==> src/rtl/adr_pipe_buf.sv <==
// Elastic holding register: DEPTH-entry in-order buffer with valid/ready handshake and synchronous flush.
// dataOut is registered and always shows the oldest word; a word pushed at edge N is visible in cycle N+1.
module adr_pipe_buf #(
    parameter int WIDTH = 32,
    parameter int DEPTH = 2,
    parameter int CNTW  = $clog2(DEPTH + 1)
) (
    input  logic             CLK,
    input  logic             RST,
    input  logic             flush,
    input  logic             inValid,
    output logic             inReady,
    input  logic [WIDTH-1:0] dataIn,
    output logic             outValid,
    input  logic             outReady,
    output logic [WIDTH-1:0] dataOut,
    output logic [CNTW-1:0]  count
);
    localparam int PW = (DEPTH > 1) ? $clog2(DEPTH) : 1;

    logic [WIDTH-1:0] mem [DEPTH];
    logic [PW-1:0]    wr_ptr;
    logic [PW-1:0]    rd_ptr;
    logic [PW-1:0]    rd_next;
    logic [CNTW-1:0]  count_next;
    logic [WIDTH-1:0] head_next;
    logic             push;
    logic             pop;

    // Both handshake terms decode registered count only, so outReady never reaches inReady.
    assign inReady  = (count != CNTW'(DEPTH));
    assign outValid = (count != '0);
    assign push     = inValid & inReady;
    assign pop      = outValid & outReady;

    always_comb begin
        rd_next    = pop ? rd_ptr + PW'(1) : rd_ptr;
        count_next = count;
        case ({push, pop})
            2'b10:   count_next = count + CNTW'(1);
            2'b01:   count_next = count - CNTW'(1);
            default: count_next = count;
        endcase
        // The new head is the incoming word only when it lands in the slot the read pointer moves to.
        head_next = (push && (wr_ptr == rd_next)) ? dataIn : mem[rd_next];
    end

    always_ff @(posedge CLK) begin
        if (push && !flush) begin
            mem[wr_ptr] <= dataIn;
        end
    end

    always_ff @(posedge CLK or posedge RST) begin
        if (RST) begin
            wr_ptr  <= '0;
            rd_ptr  <= '0;
            count   <= '0;
            dataOut <= '0;
        end else if (flush) begin
            wr_ptr <= '0;
            rd_ptr <= '0;
            count  <= '0;
        end else begin
            if (push) begin
                wr_ptr <= wr_ptr + PW'(1);
            end
            rd_ptr <= rd_next;
            count  <= count_next;
            // When the buffer drains, dataOut keeps its last word.
            if (count_next != '0) begin
                dataOut <= head_next;
            end
        end
    end
endmodule
==> config.mk <==
export PLATFORM = ihp-sg13g2
export DESIGN_NAME = adr_pipe_buf
export DESIGN_NICKNAME = d
export VERILOG_FILES = /design/src/rtl/adr_pipe_buf.sv
export SDC_FILE = /design/constraint.sdc
export NUM_CORES = 1
export LEC_CHECK = 0
export BUFFER_PORTS_ARGS = -buffer_cell sg13g2_buf_1
export CAP_MARGIN = 40
export CORE_MARGIN = 20
export CORE_UTILIZATION = 51
export CTS_BUF_LIST = sg13g2_buf_16
export DETAILED_ROUTE_END_ITERATION = 16
export GPL_TIMING_DRIVEN = 0
export PLACE_DENSITY = 0.78
export SLEW_MARGIN = 10
export SYNTH_ARGS = -nofsm -noshare
export SYNTH_HDL_FRONTEND = slang
export SYNTH_SLANG_ARGS = --single-unit
==> constraint.sdc <==
create_clock -name CLK -period 1.2 [get_ports CLK]
set_clock_uncertainty 0.15 [all_clocks]
set_input_delay 0.06 -clock CLK [delete_from_list [all_inputs] [get_ports CLK]]
set_output_delay 0.06 -clock CLK [all_outputs]
set_load 0.01 [all_outputs]
==> ihp-sg13g2_excerpts/config.mk <==
# Some lines of ihp-sg13g2/config.mk
# The design's config.mk overrides what is set with ?=.
export DONT_USE_CELLS += \
sg13g2_lgcp_1 \
sg13g2_sighold \
sg13g2_slgcp_1 \
sg13g2_dfrbp_2
export MIN_ROUTING_LAYER    ?= Metal2
export MAX_ROUTING_LAYER    ?= Metal5
==> ihp-sg13g2_excerpts/tech.lef <==
# Some lines of ihp-sg13g2/lef/sg13g2_tech.lef
LAYER Metal1
  TYPE ROUTING ;
  DIRECTION HORIZONTAL ;
  PITCH 0.42 ;
  WIDTH 0.16 ;
END Metal1
LAYER Metal2
  TYPE ROUTING ;
  DIRECTION VERTICAL ;
  PITCH 0.48 ;
  WIDTH 0.20 ;
END Metal2
LAYER Metal3
  TYPE ROUTING ;
  DIRECTION HORIZONTAL ;
  PITCH 0.42 ;
  WIDTH 0.20 ;
END Metal3
LAYER Metal4
  TYPE ROUTING ;
  DIRECTION VERTICAL ;
  PITCH 0.48 ;
  WIDTH 0.20 ;
END Metal4
LAYER Metal5
  TYPE ROUTING ;
  DIRECTION HORIZONTAL ;
  PITCH 0.42 ;
  WIDTH 0.20 ;
END Metal5
# Some lines of ihp-sg13g2/lef/sg13g2_stdcell.lef
SITE CoreSite
  CLASS CORE ;
  SIZE 0.48 BY 3.78 ;
END CoreSite
==> ihp-sg13g2_excerpts/setRC.tcl <==
# Some lines of ihp-sg13g2/setRC.tcl
# kohm/um and pF/um, for estimates until the routed wires are extracted.
set_layer_rc -layer Metal2 -resistance 2.53519E-03 -capacitance 1.69121E-04
set_layer_rc -layer Metal3 -resistance 1.54329E-03 -capacitance 1.82832E-04
set_layer_rc -layer Metal4 -resistance 6.31424E-04 -capacitance 1.66454E-04
set_layer_rc -layer Metal5 -resistance 6.84051E-04 -capacitance 8.57431E-05
set_wire_rc -signal -resistance 2.07259E-03 -capacitance 1.73072E-04
set_wire_rc -clock -resistance 2.48603E-03 -capacitance 1.44812E-04
==> ihp-sg13g2_excerpts/cells.lib <==
/* Parts of the Liberty data used for synthesis and timing (excerpt, values as in the source).
   Cells: for some kinds of gate, the type with the most instances after synthesis of the first run.
   It also covers part of the worst setup path after synthesis of the first run. Some of that path's
   arcs have their delay table, with only the index points near the path's slews and loads. Of an
   arc's conditions, only those that set its delay on the path are kept. Other cells, attributes and
   tables are omitted. */
/* ihp-sg13g2/lib/sg13g2_stdcell_typ_1p20V_25C.lib */
library (sg13g2_stdcell_typ_1p20V_25C) {
  delay_model : table_lookup;
  capacitive_load_unit (1,pf);
  leakage_power_unit : "1pW";
  time_unit : "1ns";
  voltage_unit : "1V";
  nom_temperature : 25;
  nom_voltage : 1.2;
  operating_conditions (sg13g2_stdcell_typ_1p20V_25C) {
    process : 1;
    temperature : 25;
    voltage : 1.2;
  }
  lu_table_template (TIMING_DELAY_7x7ds1) {
    variable_1 : input_net_transition;
    variable_2 : total_output_net_capacitance;
  }
  cell (sg13g2_a221oi_1) {
    area : 14.5152;
    pin (Y) {
      direction : "output";
      function : "!((A1*A2)+(B1*B2)+C1)";
      max_capacitance : 0.3;
      timing () {
        related_pin : "A2";
        timing_sense : negative_unate;
        timing_type : combinational;
        when : "(A1 * !B1 * !B2 * !C1)";
        cell_fall (TIMING_DELAY_7x7ds1) {
          index_1 ("0.0186, 0.0966");
          index_2 ("0.001, 0.0234");
          values ( \
            "0.0552026, 0.155315", \
            "0.0883934, 0.192661" \
          );
        }
      }
    }
    pin (A1) {
      direction : "input";
      capacitance : 0.00296655;
    }
    pin (A2) {
      direction : "input";
      capacitance : 0.00300247;
    }
    pin (B1) {
      direction : "input";
      capacitance : 0.00292453;
    }
    pin (B2) {
      direction : "input";
      capacitance : 0.00302059;
    }
    pin (C1) {
      direction : "input";
      capacitance : 0.0028559;
    }
  }
  cell (sg13g2_and2_1) {
    area : 9.072;
    pin (X) {
      direction : "output";
      function : "(A*B)";
      max_capacitance : 0.3;
      timing () {
        related_pin : "A";
        timing_sense : positive_unate;
        timing_type : combinational;
        cell_rise (TIMING_DELAY_7x7ds1) {
          index_1 ("0.0186, 0.0966");
          index_2 ("0.001, 0.0234");
          values ( \
            "0.0662975, 0.135082", \
            "0.0984872, 0.168245" \
          );
        }
      }
    }
    pin (A) {
      direction : "input";
      capacitance : 0.00254256;
    }
    pin (B) {
      direction : "input";
      capacitance : 0.00253612;
    }
  }
  cell (sg13g2_dfrbpq_1) {
    area : 48.9888;
    cell_leakage_power : 510.516;
    pin (Q) {
      direction : "output";
      function : "IQ";
      max_capacitance : 0.3;
    }
    pin (CLK) {
      direction : "input";
      capacitance : 0.00276968;
    }
    pin (D) {
      direction : "input";
      capacitance : 0.00141962;
    }
    pin (RESET_B) {
      direction : "input";
      capacitance : 0.00508666;
    }
    ff (IQ,IQN) {
      clear : "RESET_B'";
      clocked_on : "CLK";
      next_state : "D";
    }
  }
  cell (sg13g2_nand2_1) {
    area : 7.2576;
    cell_leakage_power : 81.2456;
    pin (Y) {
      direction : "output";
      function : "!(A*B)";
      max_capacitance : 0.3;
    }
    pin (A) {
      direction : "input";
      capacitance : 0.00288593;
    }
    pin (B) {
      direction : "input";
      capacitance : 0.00297812;
    }
  }
  cell (sg13g2_nand3b_1) {
    area : 12.7008;
    pin (Y) {
      direction : "output";
      function : "!(!A_N*B*C)";
      max_capacitance : 0.3;
      timing () {
        related_pin : "B";
        timing_sense : negative_unate;
        timing_type : combinational;
        cell_fall (TIMING_DELAY_7x7ds1) {
          index_1 ("0.0186, 0.0966");
          index_2 ("0.001, 0.0234");
          values ( \
            "0.0562315, 0.19242", \
            "0.0810279, 0.225939" \
          );
        }
      }
    }
    pin (A_N) {
      direction : "input";
      capacitance : 0.00222256;
    }
    pin (B) {
      direction : "input";
      capacitance : 0.00297309;
    }
    pin (C) {
      direction : "input";
      capacitance : 0.00298984;
    }
  }
  cell (sg13g2_nor2_1) {
    area : 7.2576;
    cell_leakage_power : 82.9235;
    pin (Y) {
      direction : "output";
      function : "!(A+B)";
      max_capacitance : 0.3;
      timing () {
        related_pin : "A";
        timing_sense : negative_unate;
        timing_type : combinational;
        cell_rise (TIMING_DELAY_7x7ds1) {
          index_1 ("0.0966, 0.174, 0.3294");
          index_2 ("0.001, 0.0234");
          values ( \
            "0.0656106, 0.20404", \
            "0.078468, 0.231196", \
            "0.0942048, 0.278964" \
          );
        }
      }
    }
    pin (A) {
      direction : "input";
      capacitance : 0.00304068;
    }
    pin (B) {
      direction : "input";
      capacitance : 0.00291906;
    }
  }
  cell (sg13g2_o21ai_1) {
    area : 9.072;
    cell_leakage_power : 126.64;
    pin (Y) {
      direction : "output";
      function : "!((A1+A2)*B1)";
      max_capacitance : 0.3;
    }
    pin (A1) {
      direction : "input";
      capacitance : 0.00337155;
    }
    pin (A2) {
      direction : "input";
      capacitance : 0.0033406;
    }
    pin (B1) {
      direction : "input";
      capacitance : 0.00320963;
    }
  }
}
-- Cells and area after synthesis of the first run, for the excerpt's cell types
- cells by type (library cell ; number ; area of all instances (um^2)):
    dfrbpq_1 ; 100 ; 4898.9
    o21ai_1 ; 68 ; 616.9
    nand2_1 ; 34 ; 246.8
    nor2_1 ; 34 ; 246.8
    a221oi_1 ; 32 ; 464.5
    and2_1 ; 2 ; 18.1
    nand3b_1 ; 1 ; 12.7
    types not in the excerpt (20) ; 146 ; 1600.3
    all cells ; 417 ; 8104.9

-- Worst setup path after synthesis of the first run, arc by arc
No wires, ideal clock.
- path kind: reg-to-reg
- launch clock arrival: 0.0000 ns
- arcs (library cell ; arc ; edge in and out ; input transition (ns) ; fanout ; load (pF) ; cell delay (ns)):
    dfrbpq_1 ; CLK to Q ; rise to rise ; 0.0000 ; 8 ; 0.0302 ; 0.2313
    nand2b_2 ; A_N to Y ; rise to rise ; 0.1303 ; 4 ; 0.0187 ; 0.1458
    nand3b_1 ; B to Y ; rise to fall ; 0.0639 ; 3 ; 0.0108 ; 0.1322
    nor2_1 ; A to Y ; fall to rise ; 0.1174 ; 2 ; 0.0084 ; 0.1159
    and2_1 ; A to X ; rise to rise ; 0.0954 ; 1 ; 0.0027 ; 0.1032
    buf_2 ; A to X ; rise to rise ; 0.0284 ; 5 ; 0.0165 ; 0.0845
    buf_2 ; A to X ; rise to rise ; 0.0454 ; 10 ; 0.0305 ; 0.1143
    a221oi_1 ; A2 to Y ; rise to fall ; 0.0729 ; 1 ; 0.0014 ; 0.0803
- data arrival time: 1.0076 ns
- data required time: 0.9173 ns
- slack: -0.0903 ns

==> run summary, run 1 <==
Antenna Cells = 0
Synth Instances = 417
Overall Global Routing Usage = 10.53%
fin nets = 725
VDD IR-drop max = 0.02565 V
top cell type's share of synthesized area = 60.44%
IO Port Bufs = 72
largest net degree at the start of global routing = 17
routed vias/inst = 6.557
sequential share of the synthesized area = 60.44%
Crit. End Element = register
routed wire length = 24,080 um
Hold Crit Class = primary input to register
antenna-violating nets left = 0
Residual DRC = 0
synth top area cells = dfrbpq_1 60%, o21ai_1 7.6%, mux2_1 7.2%
CP arrival = 1520 ps
Die Span Y = 166.1 um
Row Count = 32
Routed WL per cell = 34.49 um
io pins = 73
final worst-path setup slack = -419.0 ps
Clock Latency Late Sink = 220 ps
Leak Pwr = 318.7 nW
Taps Inserted = 0
H-tree Lvls = 4
Min Hold Slack = 77.33 ps
mapped cell area = 8105 sq um
Initial Util = 53.28%
share of cells above drive strength 1 = 17.05%
clk slew on worst S/H paths = 30 ps
die span in x = 166.1 um
Final Setup Violations = 101
max-fanout violation count = 1
PwrDens = 897.0 nW/um^2
Std-Cell Core Area = 15,210 sq um
endpoints failing hold = 0
initial antenna violation count = 0
TritonCTS clock tree = done
Yosys top cell by area = dfrbpq_1
unrepaired setup endpoints after global routing = true
period utilisation layout = 134.9%
Setup CP Type = register to register
Worst Path Required = 1100 ps
Post-synth top flop = dfrbpq_1
FMAX = 617.7 MHz
Die ar. = 27,580 sq um
Worst Max-Slew Pin Slew = 306.5 ps
Critical Path Source Type = register
clock tree buffer depth = 2
gr ovfl total = 0
Mean Syn Cell Area = 19.44 sq um
maxcap violations = 0
Slew headroom = 87.78%
clk sinks = 100
Root Driver = buf_16
highest net fanout along the worst path = 8
starting DRC count in detailed routing = 388
Reg2Reg Setup Slack = -420 ps
Final min period = 1619 ps
post-synth cell types = 27
status = finished with violations
Slew Limit Fails = 0
post-detail-place hpwl = 12,530 um
vias in the first global route = 4,288
Pre-Repair DR Iteration Count = 4
violated checks = max-fanout violations, negative setup slack
DR vias = 4,577
first-pass GRT wire length = 32,540 um
Synth Register Bits = 100
Placer Congestion = 0.5134
TritonCTS buffer count = 17
worst slack, placed = -719.5 ps
warnings from Yosys = 1
Area Overhead vs Synth = 55.83%
## per-stage QoR
stage	cell area (sq um)	setup TNS (ps)	util, %	power, mW	instances
floorplan	8597	-806.2	-	6.844	480
global placement	9119	-23500	59.95	7.293	552
detailed placement	9351	-46780	61.47	7.421	584
CTS	12360	-12690	81.27	11.00	682
global route	12630	-32950	83.03	11.66	698
finish	12630	-26330	83.03	11.33	698
## kinds of logic after synthesis
family,after synthesis,share of synthesized area (%)
AOI/OAI and AO/OA,101,13.45
xor gates and xnor gates,4,0.7164
buffers and inverters,61,6.089
DFF,100,60.44
muxes,32,7.164
other,1,0.08955
and+or+nand+nor,118,12.04
## worst max-delay path: stages (launching register included)
cell	delay (ps)
dfrbpq_2	210
o21ai_1	180
buf_2	140
xnor2_1	100
nor2_2	80
and2_2	130
buf_4	100
buf_8	80
buf_8	80
a221oi_1	200
## synth_stat cells (all sizes together), types with 2 or more instances
| cell type | number |
|---|---|
| nand2 | 34 |
| nand2b | 34 |
| dfrbpq | 100 |
| and2 | 2 |
| nor2 | 35 |
| mux2 | 32 |
| o21ai | 68 |
| a221oi | 32 |
| buf | 27 |
| nor2b | 6 |
| xnor2 | 3 |
| or2 | 2 |
| inv | 34 |
| nor3 | 2 |
## metal layers
metal	up-vias	routed length [um]	global-route usage, %
Metal5	-	0	0
Metal2	2287	12760	29.43
Metal4	0	2096	0.3573
Metal3	293	9219	14.24
Metal1	1997	-	-
## report_power, final
| group | switching, mW | internal, mW |
|---|---|---|
| combinational | 1.03 | 1.15 |
| sequential | 0.378 | 5.65 |
| clock | 1.05 | 2.07 |
| total | 2.46 | 8.87 |
## registers in the layout (all words and copies together) (netlist names)
name     cells
count        2
dataOut     32
mem         64
rd_ptr       1
wr_ptr       1
## cell type report
type	instances	area, sq um
Multi-Input combinational cell	255	2783
Fill cell	444	2582
Clock inverter	12	65.32
Clock buffer	17	771.1
Timing Repair Buffer	195	2879
Tie cell	64	464.5
Sequential cell	100	4903
Buffer	21	578.8
Inverter	34	185.1
## placed cells by master, fill, tap and decap left out, types with 2 or more instances in the layout
cell,count
nor2b_1,4
dlygate4sd3_1,35
nor2_2,2
mux2_1,32
buf_8,24
a221oi_1,32
buf_2,14
buf_16,46
buf_1,107
tiehi,64
inv_1,46
nand2b_1,33
nand2_1,16
xnor2_1,3
dfrbpq_2,2
nand2_2,18
o21ai_1,68
nor2b_2,2
nor3_2,2
buf_4,7
or2_1,2
dfrbpq_1,98
nor2_1,33
## final timing paths
check,startpoint,to,depth (start not counted)
max in group asynchronous,RST,dataOut[24],5
max reg2reg,count[1],dataOut[24],9
min in group asynchronous,RST,rd_ptr,3
min,outReady,count[0],4
max,count[1],dataOut[24],9
min reg2reg,mem[1][26],mem[1][26],2
## repair_timing
item | 4_1_cts | 5_1_grt
setup buffers | 36 | 23
hold endpoints to repair | 100 | 0
hold buffers | 35 | 0
setup endpoints to repair | 97 | 105
resized for setup | 147 | 33
pin swaps | 32 | 34
Note: power is estimated with default switching activity, not from simulation.
==> run 2: changes to the inputs <==
--- a/config.mk
+++ b/config.mk
@@ -8,11 +8,11 @@
 export BUFFER_PORTS_ARGS = -buffer_cell sg13g2_buf_1
 export CAP_MARGIN = 40
 export CORE_MARGIN = 20
-export CORE_UTILIZATION = 51
+export CORE_UTILIZATION = 56
 export CTS_BUF_LIST = sg13g2_buf_16
 export DETAILED_ROUTE_END_ITERATION = 16
 export GPL_TIMING_DRIVEN = 0
-export PLACE_DENSITY = 0.78
+export PLACE_DENSITY = 0.82
 export SLEW_MARGIN = 10
 export SYNTH_ARGS = -nofsm -noshare
 export SYNTH_HDL_FRONTEND = slang
==> constraint.sdc (replaced) <==
create_clock -name CLK -period 1.69 [get_ports CLK]
set_clock_uncertainty 0.15 [all_clocks]
set_input_delay 0.0845 -clock CLK [delete_from_list [all_inputs] [get_ports CLK]]
set_output_delay 0.0845 -clock CLK [all_outputs]
set_load 0.01 [all_outputs]
==> run 2 against run 1 <==
Compared with the run above: the run ends with max-fanout violations unresolved; sequential power shrank 30%; wire length shrank 25%; die area shrank 6.8%; largest power group unchanged.
==> run summary, run 2 (synthesis results as in run 1) <==
Std-Cell Core Area = 14,060 sq um (-7.6%)
IO Port Bufs = 72 (unchanged)
clock group share of total power = 28.8% (+1.2 points)
combinational group share of total power = 15.2% (-4.0 points)
Root Driver = buf_16
Clock Latency Late Sink = 220 ps (about the same)
max reg flops = 64 (unchanged)
Slew headroom = 88.35% (+0.57 points)
H-tree Lvls = 4 (unchanged)
Non-Filler Instances = 652 (-6.6%)
violated checks = max-fanout violations
clk sinks = 100 (unchanged)
Area after DPL = 9317 sq um (-0.37%)
clock tree buffer depth = 2 (unchanged)
vias in the first global route = 3,910 (-8.8%)
status = finished with violations
initial antenna violation count = 0 (unchanged)
VDD IR-drop max = 0.01464 V (-43%)
DR vias = 3,874 (-15%)
Initial Util = 57.64% (+4.4 points)
Overall Global Routing Usage = 9.636% (-0.89 points)
commonest non-fill, non-tap cell in the layout = dfrbpq_1
NetSw = 1.501 mW (-39%)
share of cells above drive strength 1 = 10.43% (-6.6 points)
post-detail-place hpwl = 12,550 um (+0.17%)
fin nets = 679 (-6.3%)
Area Overhead vs Synth = 33.98%
die span in x = 160.3 um (-3.5%)
PwrDens = 695.1 nW/um^2 (-23%)
Antenna Cells = 0 (unchanged)
Pre-Repair DR Iteration Count = 4 (unchanged)
first-pass GRT wire length = 27,890 um (-14%)
FMAX = 598.1 MHz (-3.2%)
Row Count = 31 (-3.1%)
TritonCTS buffer count = 17 (unchanged)
Internal = 6.046 mW (-32%)
Die Span Y = 160.3 um (-3.5%)
leading registers by flop count = mem x64, dataOut x32, count x2
Min Hold Slack = 35.58 ps (-41.75 ps)
Leak Pwr = 298.1 nW (-6.5%)
io pins = 73 (unchanged)
max-fanout violation count = 1 (unchanged)
endpoints failing hold = 0 (unchanged)
Die ar. = 25,700 sq um (-6.8%)
gr ovfl total = 0 (unchanged)
routed vias/inst = 5.942 (-9.4%)
Hold Crit Class = primary input to register
TritonCTS clock tree = done
Largest Register = mem
Final min period = 1672 ps (+52.80 ps)
Residual DRC = 0 (unchanged)
Final Setup Violations = 0 (-100%)
dpl cells = 584 (unchanged)
clk slew on worst S/H paths = 30 ps (about the same)
sw frac = 19.89% (-1.8 points)
Pwr Total = 7.548 mW (-33%)
Taps Inserted = 0 (unchanged)
antenna-violating nets left = 0 (unchanged)
Setup CP Type = register to register
highest-count cells in the layout ignoring fill and taps = 99 x dfrbpq_1, 92 x buf_1, 68 x o21ai_1, 64 x tiehi, 46 x inv_1
Crit. End Element = register
fin area = 10,860 sq um (-14%)
Worst Max-Slew Pin Slew = 292.2 ps (-14.26 ps)
Routed WL per cell = 27.70 um (-20%)
register share of total power = 56.0% (+2.8 points)
starting DRC count in detailed routing = 313 (-19%)
Critical Path Source Type = register
Slew Limit Fails = 0 (unchanged)
final core occ = 77.23% (-5.8 points)
routed wire length = 18,060 um (-25%)
maxcap violations = 0 (unchanged)
period utilisation layout = 98.92% (-36 points)
Placer Congestion = 0.4952 (-3.5%)
largest net degree at the start of global routing = 17 (unchanged)
highest net fanout along the worst path = 8 (unchanged)
Worst Path Required = 1600 ps (+500 ps)
CP arrival = 1580 ps (+60 ps)
[run 2: cell count changes in the layout (fill, tap and decap cells not counted), sizes merged]
cell | previous run | this run
buf | 198 | 153
dlygate4sd3 | 35 | 34
[run 2: critical path: stages, from the launching register on]
cell and delay, ps:
dfrbpq_1 180, buf_4 100, o21ai_1 170, xnor2_1 170, buf_4 140, buf_2 100
buf_1 210, o21ai_1 120, a221oi_1 180
[run 2: routing by layer]
metal   up-vias  track usage (%)  share of wire, %  wire, um
Metal1     1907                -                 -         -
Metal3      173            13.34                39      7070
Metal4        5           0.3529               5.7      1032
Metal2     1789            26.52                55      9939
Metal5        -                0              0.11        20
[run 2: worst paths after layout]
path                            start     endpoint  slack [ps]  cells past startpoint
setup / recovery             count[1]   dataOut[0]          20                      8
setup reg to reg             count[1]   dataOut[0]          20                      8
hold / removal                inValid       wr_ptr          40                      4
hold reg to reg            mem[1][18]   mem[1][18]         130                      2
min in group asynchronous         RST  dataOut[18]         220                      3
max in group asynchronous         RST  dataOut[21]         530                      5
[run 2: layout make-up]
cell class,instances,area (sq um)
clock inverters,12,65.32
tie cells,64,464.5
multi-input cells,255,2709
clock buffers,17,771.1
flip-flops and latches,100,4901
fillers,520,3202
plain buffers,27,308.4
repair buffers,143,1455
inverters,34,185.1
[run 2: through the flow]
stage	setup TNS, ps	worst slack [ps]
2_1_floorplan	0	399.7
3_3_place_gp	0	207.8
3_5_place_dp	-3789	-194.9
4_1_cts	0	7.934
5_1_grt	-813.7	-63.49
6_report	0	18.17
[run 2: power by group through the flow]
stage,clock (mW),sequential (mW),combinational (mW)
2_1_floorplan,0,4.23,0.622
3_3_place_gp,0,4.22,0.947
3_5_place_dp,0,4.24,1.02
4_1_cts,2.20,4.23,1.11
5_1_grt,2.27,4.27,1.26
6_report,2.17,4.23,1.15
[run 2: timing repair]
action,in CTS,in global routing
gates resized for setup,11,22
endpoints found under the setup margin,31,82
setup buffers,4,1
hold buffers,34,0
endpoints found under the hold margin,98,0
pin swaps,3,5
==> run 3: changes to the inputs <==
--- a/config.mk
+++ b/config.mk
@@ -8,11 +8,11 @@
 export BUFFER_PORTS_ARGS = -buffer_cell sg13g2_buf_1
 export CAP_MARGIN = 40
 export CORE_MARGIN = 20
-export CORE_UTILIZATION = 56
+export CORE_UTILIZATION = 55
 export CTS_BUF_LIST = sg13g2_buf_16
 export DETAILED_ROUTE_END_ITERATION = 16
 export GPL_TIMING_DRIVEN = 0
-export PLACE_DENSITY = 0.82
+export PLACE_DENSITY = 0.81
 export SLEW_MARGIN = 10
 export SYNTH_ARGS = -nofsm -noshare
 export SYNTH_HDL_FRONTEND = slang
==> run 3 against run 2 <==
Compared with the run above: the flow still finishes with violations (max-fanout violations); sequential share of layout area is essentially flat; core utilization shrank 0.65 points; first-iteration DRC count shrank 26%; sequential power is essentially flat; register-to-register slack gained 90 ps; critical path depth shrank 1; via count shrank 2.3%; final cell count grew 0.46%; clock power is essentially flat; count of clock-buffer cells in the layout is the same; largest cell class unchanged; die area grew 1.4%; critical endpoint is now mem[0][20].
==> run summary, run 3 (synthesis results as in run 1) <==
TritonCTS buffer count = 17 (unchanged)
clk slew on worst S/H paths = 30 ps (about the same)
Slew headroom = 89.02% (+0.67 points)
IO Port Bufs = 72 (unchanged)
Root Driver = buf_16
Hold Crit Start = inValid
Crit. End Element = register
most used cell, CP = buf_1
RR Startpoint = count[1]
share of cells above drive strength 1 = 9.618% (-0.81 points)
Residual DRC = 0 (unchanged)
hold endpoint = wr_ptr
initial antenna violation count = 0 (unchanged)
grt Metal4 use = 0.08734% (-0.27 points)
highest-count cells in the layout ignoring fill and taps = 99 x buf_1, 99 x dfrbpq_1, 68 x o21ai_1, 64 x tiehi, 46 x inv_1
gr ovfl total = 0 (unchanged)
layout filler cell count = 551 (+6.0%)
CP arrival = 1570 ps (about the same)
FF-to-FF path depth = 10 (+2)
Placer Congestion = 0.5082 (+2.6%)
Row Count = 31 (unchanged)
antenna-violating nets left = 0 (unchanged)
Die Span Y = 161.4 um (+0.68%)
Largest Register = mem
Setup CP Type = primary input to register
clk sinks = 100 (unchanged)
vias in the first global route = 3,900 (-0.26%)
Std-Cell Core Area = 14,170 sq um (+0.80%)
GRT Metal2 Usage = 25.21% (-1.3 points)
io pins = 73 (unchanged)
Metal3 usage in global routing = 13.20% (-0.14 points)
worst slack, placed = -218.0 ps (-23.07 ps)
DR vias = 3,783 (-2.3%)
Final min period = 1624 ps (-47.79 ps)
Worst Hold Path Cells = 4 (unchanged)
Die ar. = 26,050 sq um (+1.4%)
Buf+Inv Stages, Crit Path = 4 (unchanged)
TritonCTS clock tree = done
starting DRC count in detailed routing = 232 (-26%)
Worst Path Required = 1630 ps (+30 ps)
first-pass GRT wire length = 27,180 um (-2.5%)
unrepaired setup endpoints after global routing = false
fin area = 10,850 sq um (about the same)
R2R Path End = dataOut[5]
Pre-Repair DR Iteration Count = 4 (unchanged)
endpoints failing hold = 0 (unchanged)
status = finished with violations
Worst path slowest cell = dlygate4sd3_1
highest net fanout along the worst path = 8 (unchanged)
Clock Latency Late Sink = 220 ps (about the same)
crit-path max cell delay = 350 ps (+140 ps)
violated checks = max-fanout violations
VDD IR-drop max = 0.008298 V (-43%)
Min Hold Slack = 33.00 ps (-2.583 ps)
die span in x = 161.4 um (+0.68%)
largest net degree at the start of global routing = 17 (unchanged)
max reg flops = 64 (unchanged)
final core occ = 76.57% (-0.65 points)
post-detail-place hpwl = 12,760 um (+1.7%)
FMAX = 615.7 MHz (+2.9%)
PwrDens = 695.3 nW/um^2 (about the same)
max-fanout violation count = 1 (unchanged)
period utilisation layout = 96.10% (-2.8 points)
Reg2Reg Setup Slack = 110 ps (+90 ps)
Area Overhead vs Synth = 33.91% (about the same)
routed vias/inst = 5.776 (-2.8%)
Leak Pwr = 301.8 nW (+1.2%)
Overall Global Routing Usage = 9.255% (-0.38 points)
maxcap violations = 0 (unchanged)
Initial Util = 57.18% (-0.46 points)
Routed WL per cell = 26.63 um (-3.9%)
Slew Limit Fails = 0 (unchanged)
routed wire length = 17,440 um (-3.4%)
CP cell instances = dlygate4sd3_1 > buf_1 > nand3b_1 > nor2_2 > buf_2 > buf_1 > mux2_1
final worst-path setup slack = 65.96 ps (+47.79 ps)
leading registers by flop count = mem x64, dataOut x32, count x2
Worst Max-Slew Pin Slew = 275.4 ps (-16.81 ps)
setup TNS = 0 ps (unchanged)
Antenna Cells = 0 (unchanged)
Critical Path Source Type = primary input
Final Setup Violations = 0 (unchanged)
fin nets = 682 (+0.44%)
H-tree Lvls = 4 (unchanged)
Taps Inserted = 0 (unchanged)
Hold Crit Class = primary input to register
global routing's busiest layer = Metal2
Top delay family on crit path = buffers and inverters
Area after DPL = 9324 sq um (about the same)
clock tree buffer depth = 2 (unchanged)
[run 3: layout make-up]
type / instances / area, sq um / share of cell area [%]
Sequential cell: 100 / 4901 / 45.15
Tie cell: 64 / 464.5 / 4.280
Clock inverter: 12 / 65.32 / 0.6018
Multi-Input combinational cell: 255 / 2705 / 24.92
Buffer: 27 / 308.4 / 2.842
Clock buffer: 17 / 771.1 / 7.105
Inverter: 34 / 185.1 / 1.705
Timing Repair Buffer: 146 / 1453 / 13.39
[run 3: per-stage QoR]
step           power [mW]  cells
4_1_cts             7.518    653
5_1_grt             7.782    655
6_report            7.546    655
2_1_floorplan       4.851    480
3_5_place_dp        5.265    585
3_3_place_gp        5.163    552
[run 3: what timing repair did]
item	CTS	global route
hold buffers	34	0
setup buffers	5	2
resized for setup	7	19
hold endpoints to repair	100	0
pin swaps	3	3
setup endpoints to repair	30	83
[run 3: tightest hold or removal path, cell delays in order]
cell and delay, ps:
buf_1 110, nand2_1 60, xnor2_1 70, nor2_1 30
[run 3: power breakdown]
part / total (mW) / internal (mW) / switching, mW
Combinational: 1.13 / 0.562 / 0.564
Clock: 2.19 / 1.47 / 0.716
Sequential: 4.23 / 4.01 / 0.222
[run 3: worst max-delay path by stage]
stage	cells after the start	end	startpoint
final	7	mem[0][20]	flush
after CTS	10	dataOut[7]	count[1]
after global routing	7	mem[0][12]	flush
after detailed placement	9	dataOut[27]	count[1]
after global placement	2	dataOut[1]	RST
after floorplan	7	dataOut[0]	count[0]
[run 3: routing by layer]
| layer | wire length [um] | share of wire, % |
|---|---|---|
| Metal2 | 9821 | 56 |
| Metal5 | 18 | 0.10 |
| Metal4 | 667 | 3.8 |
| Metal3 | 6933 | 40 |
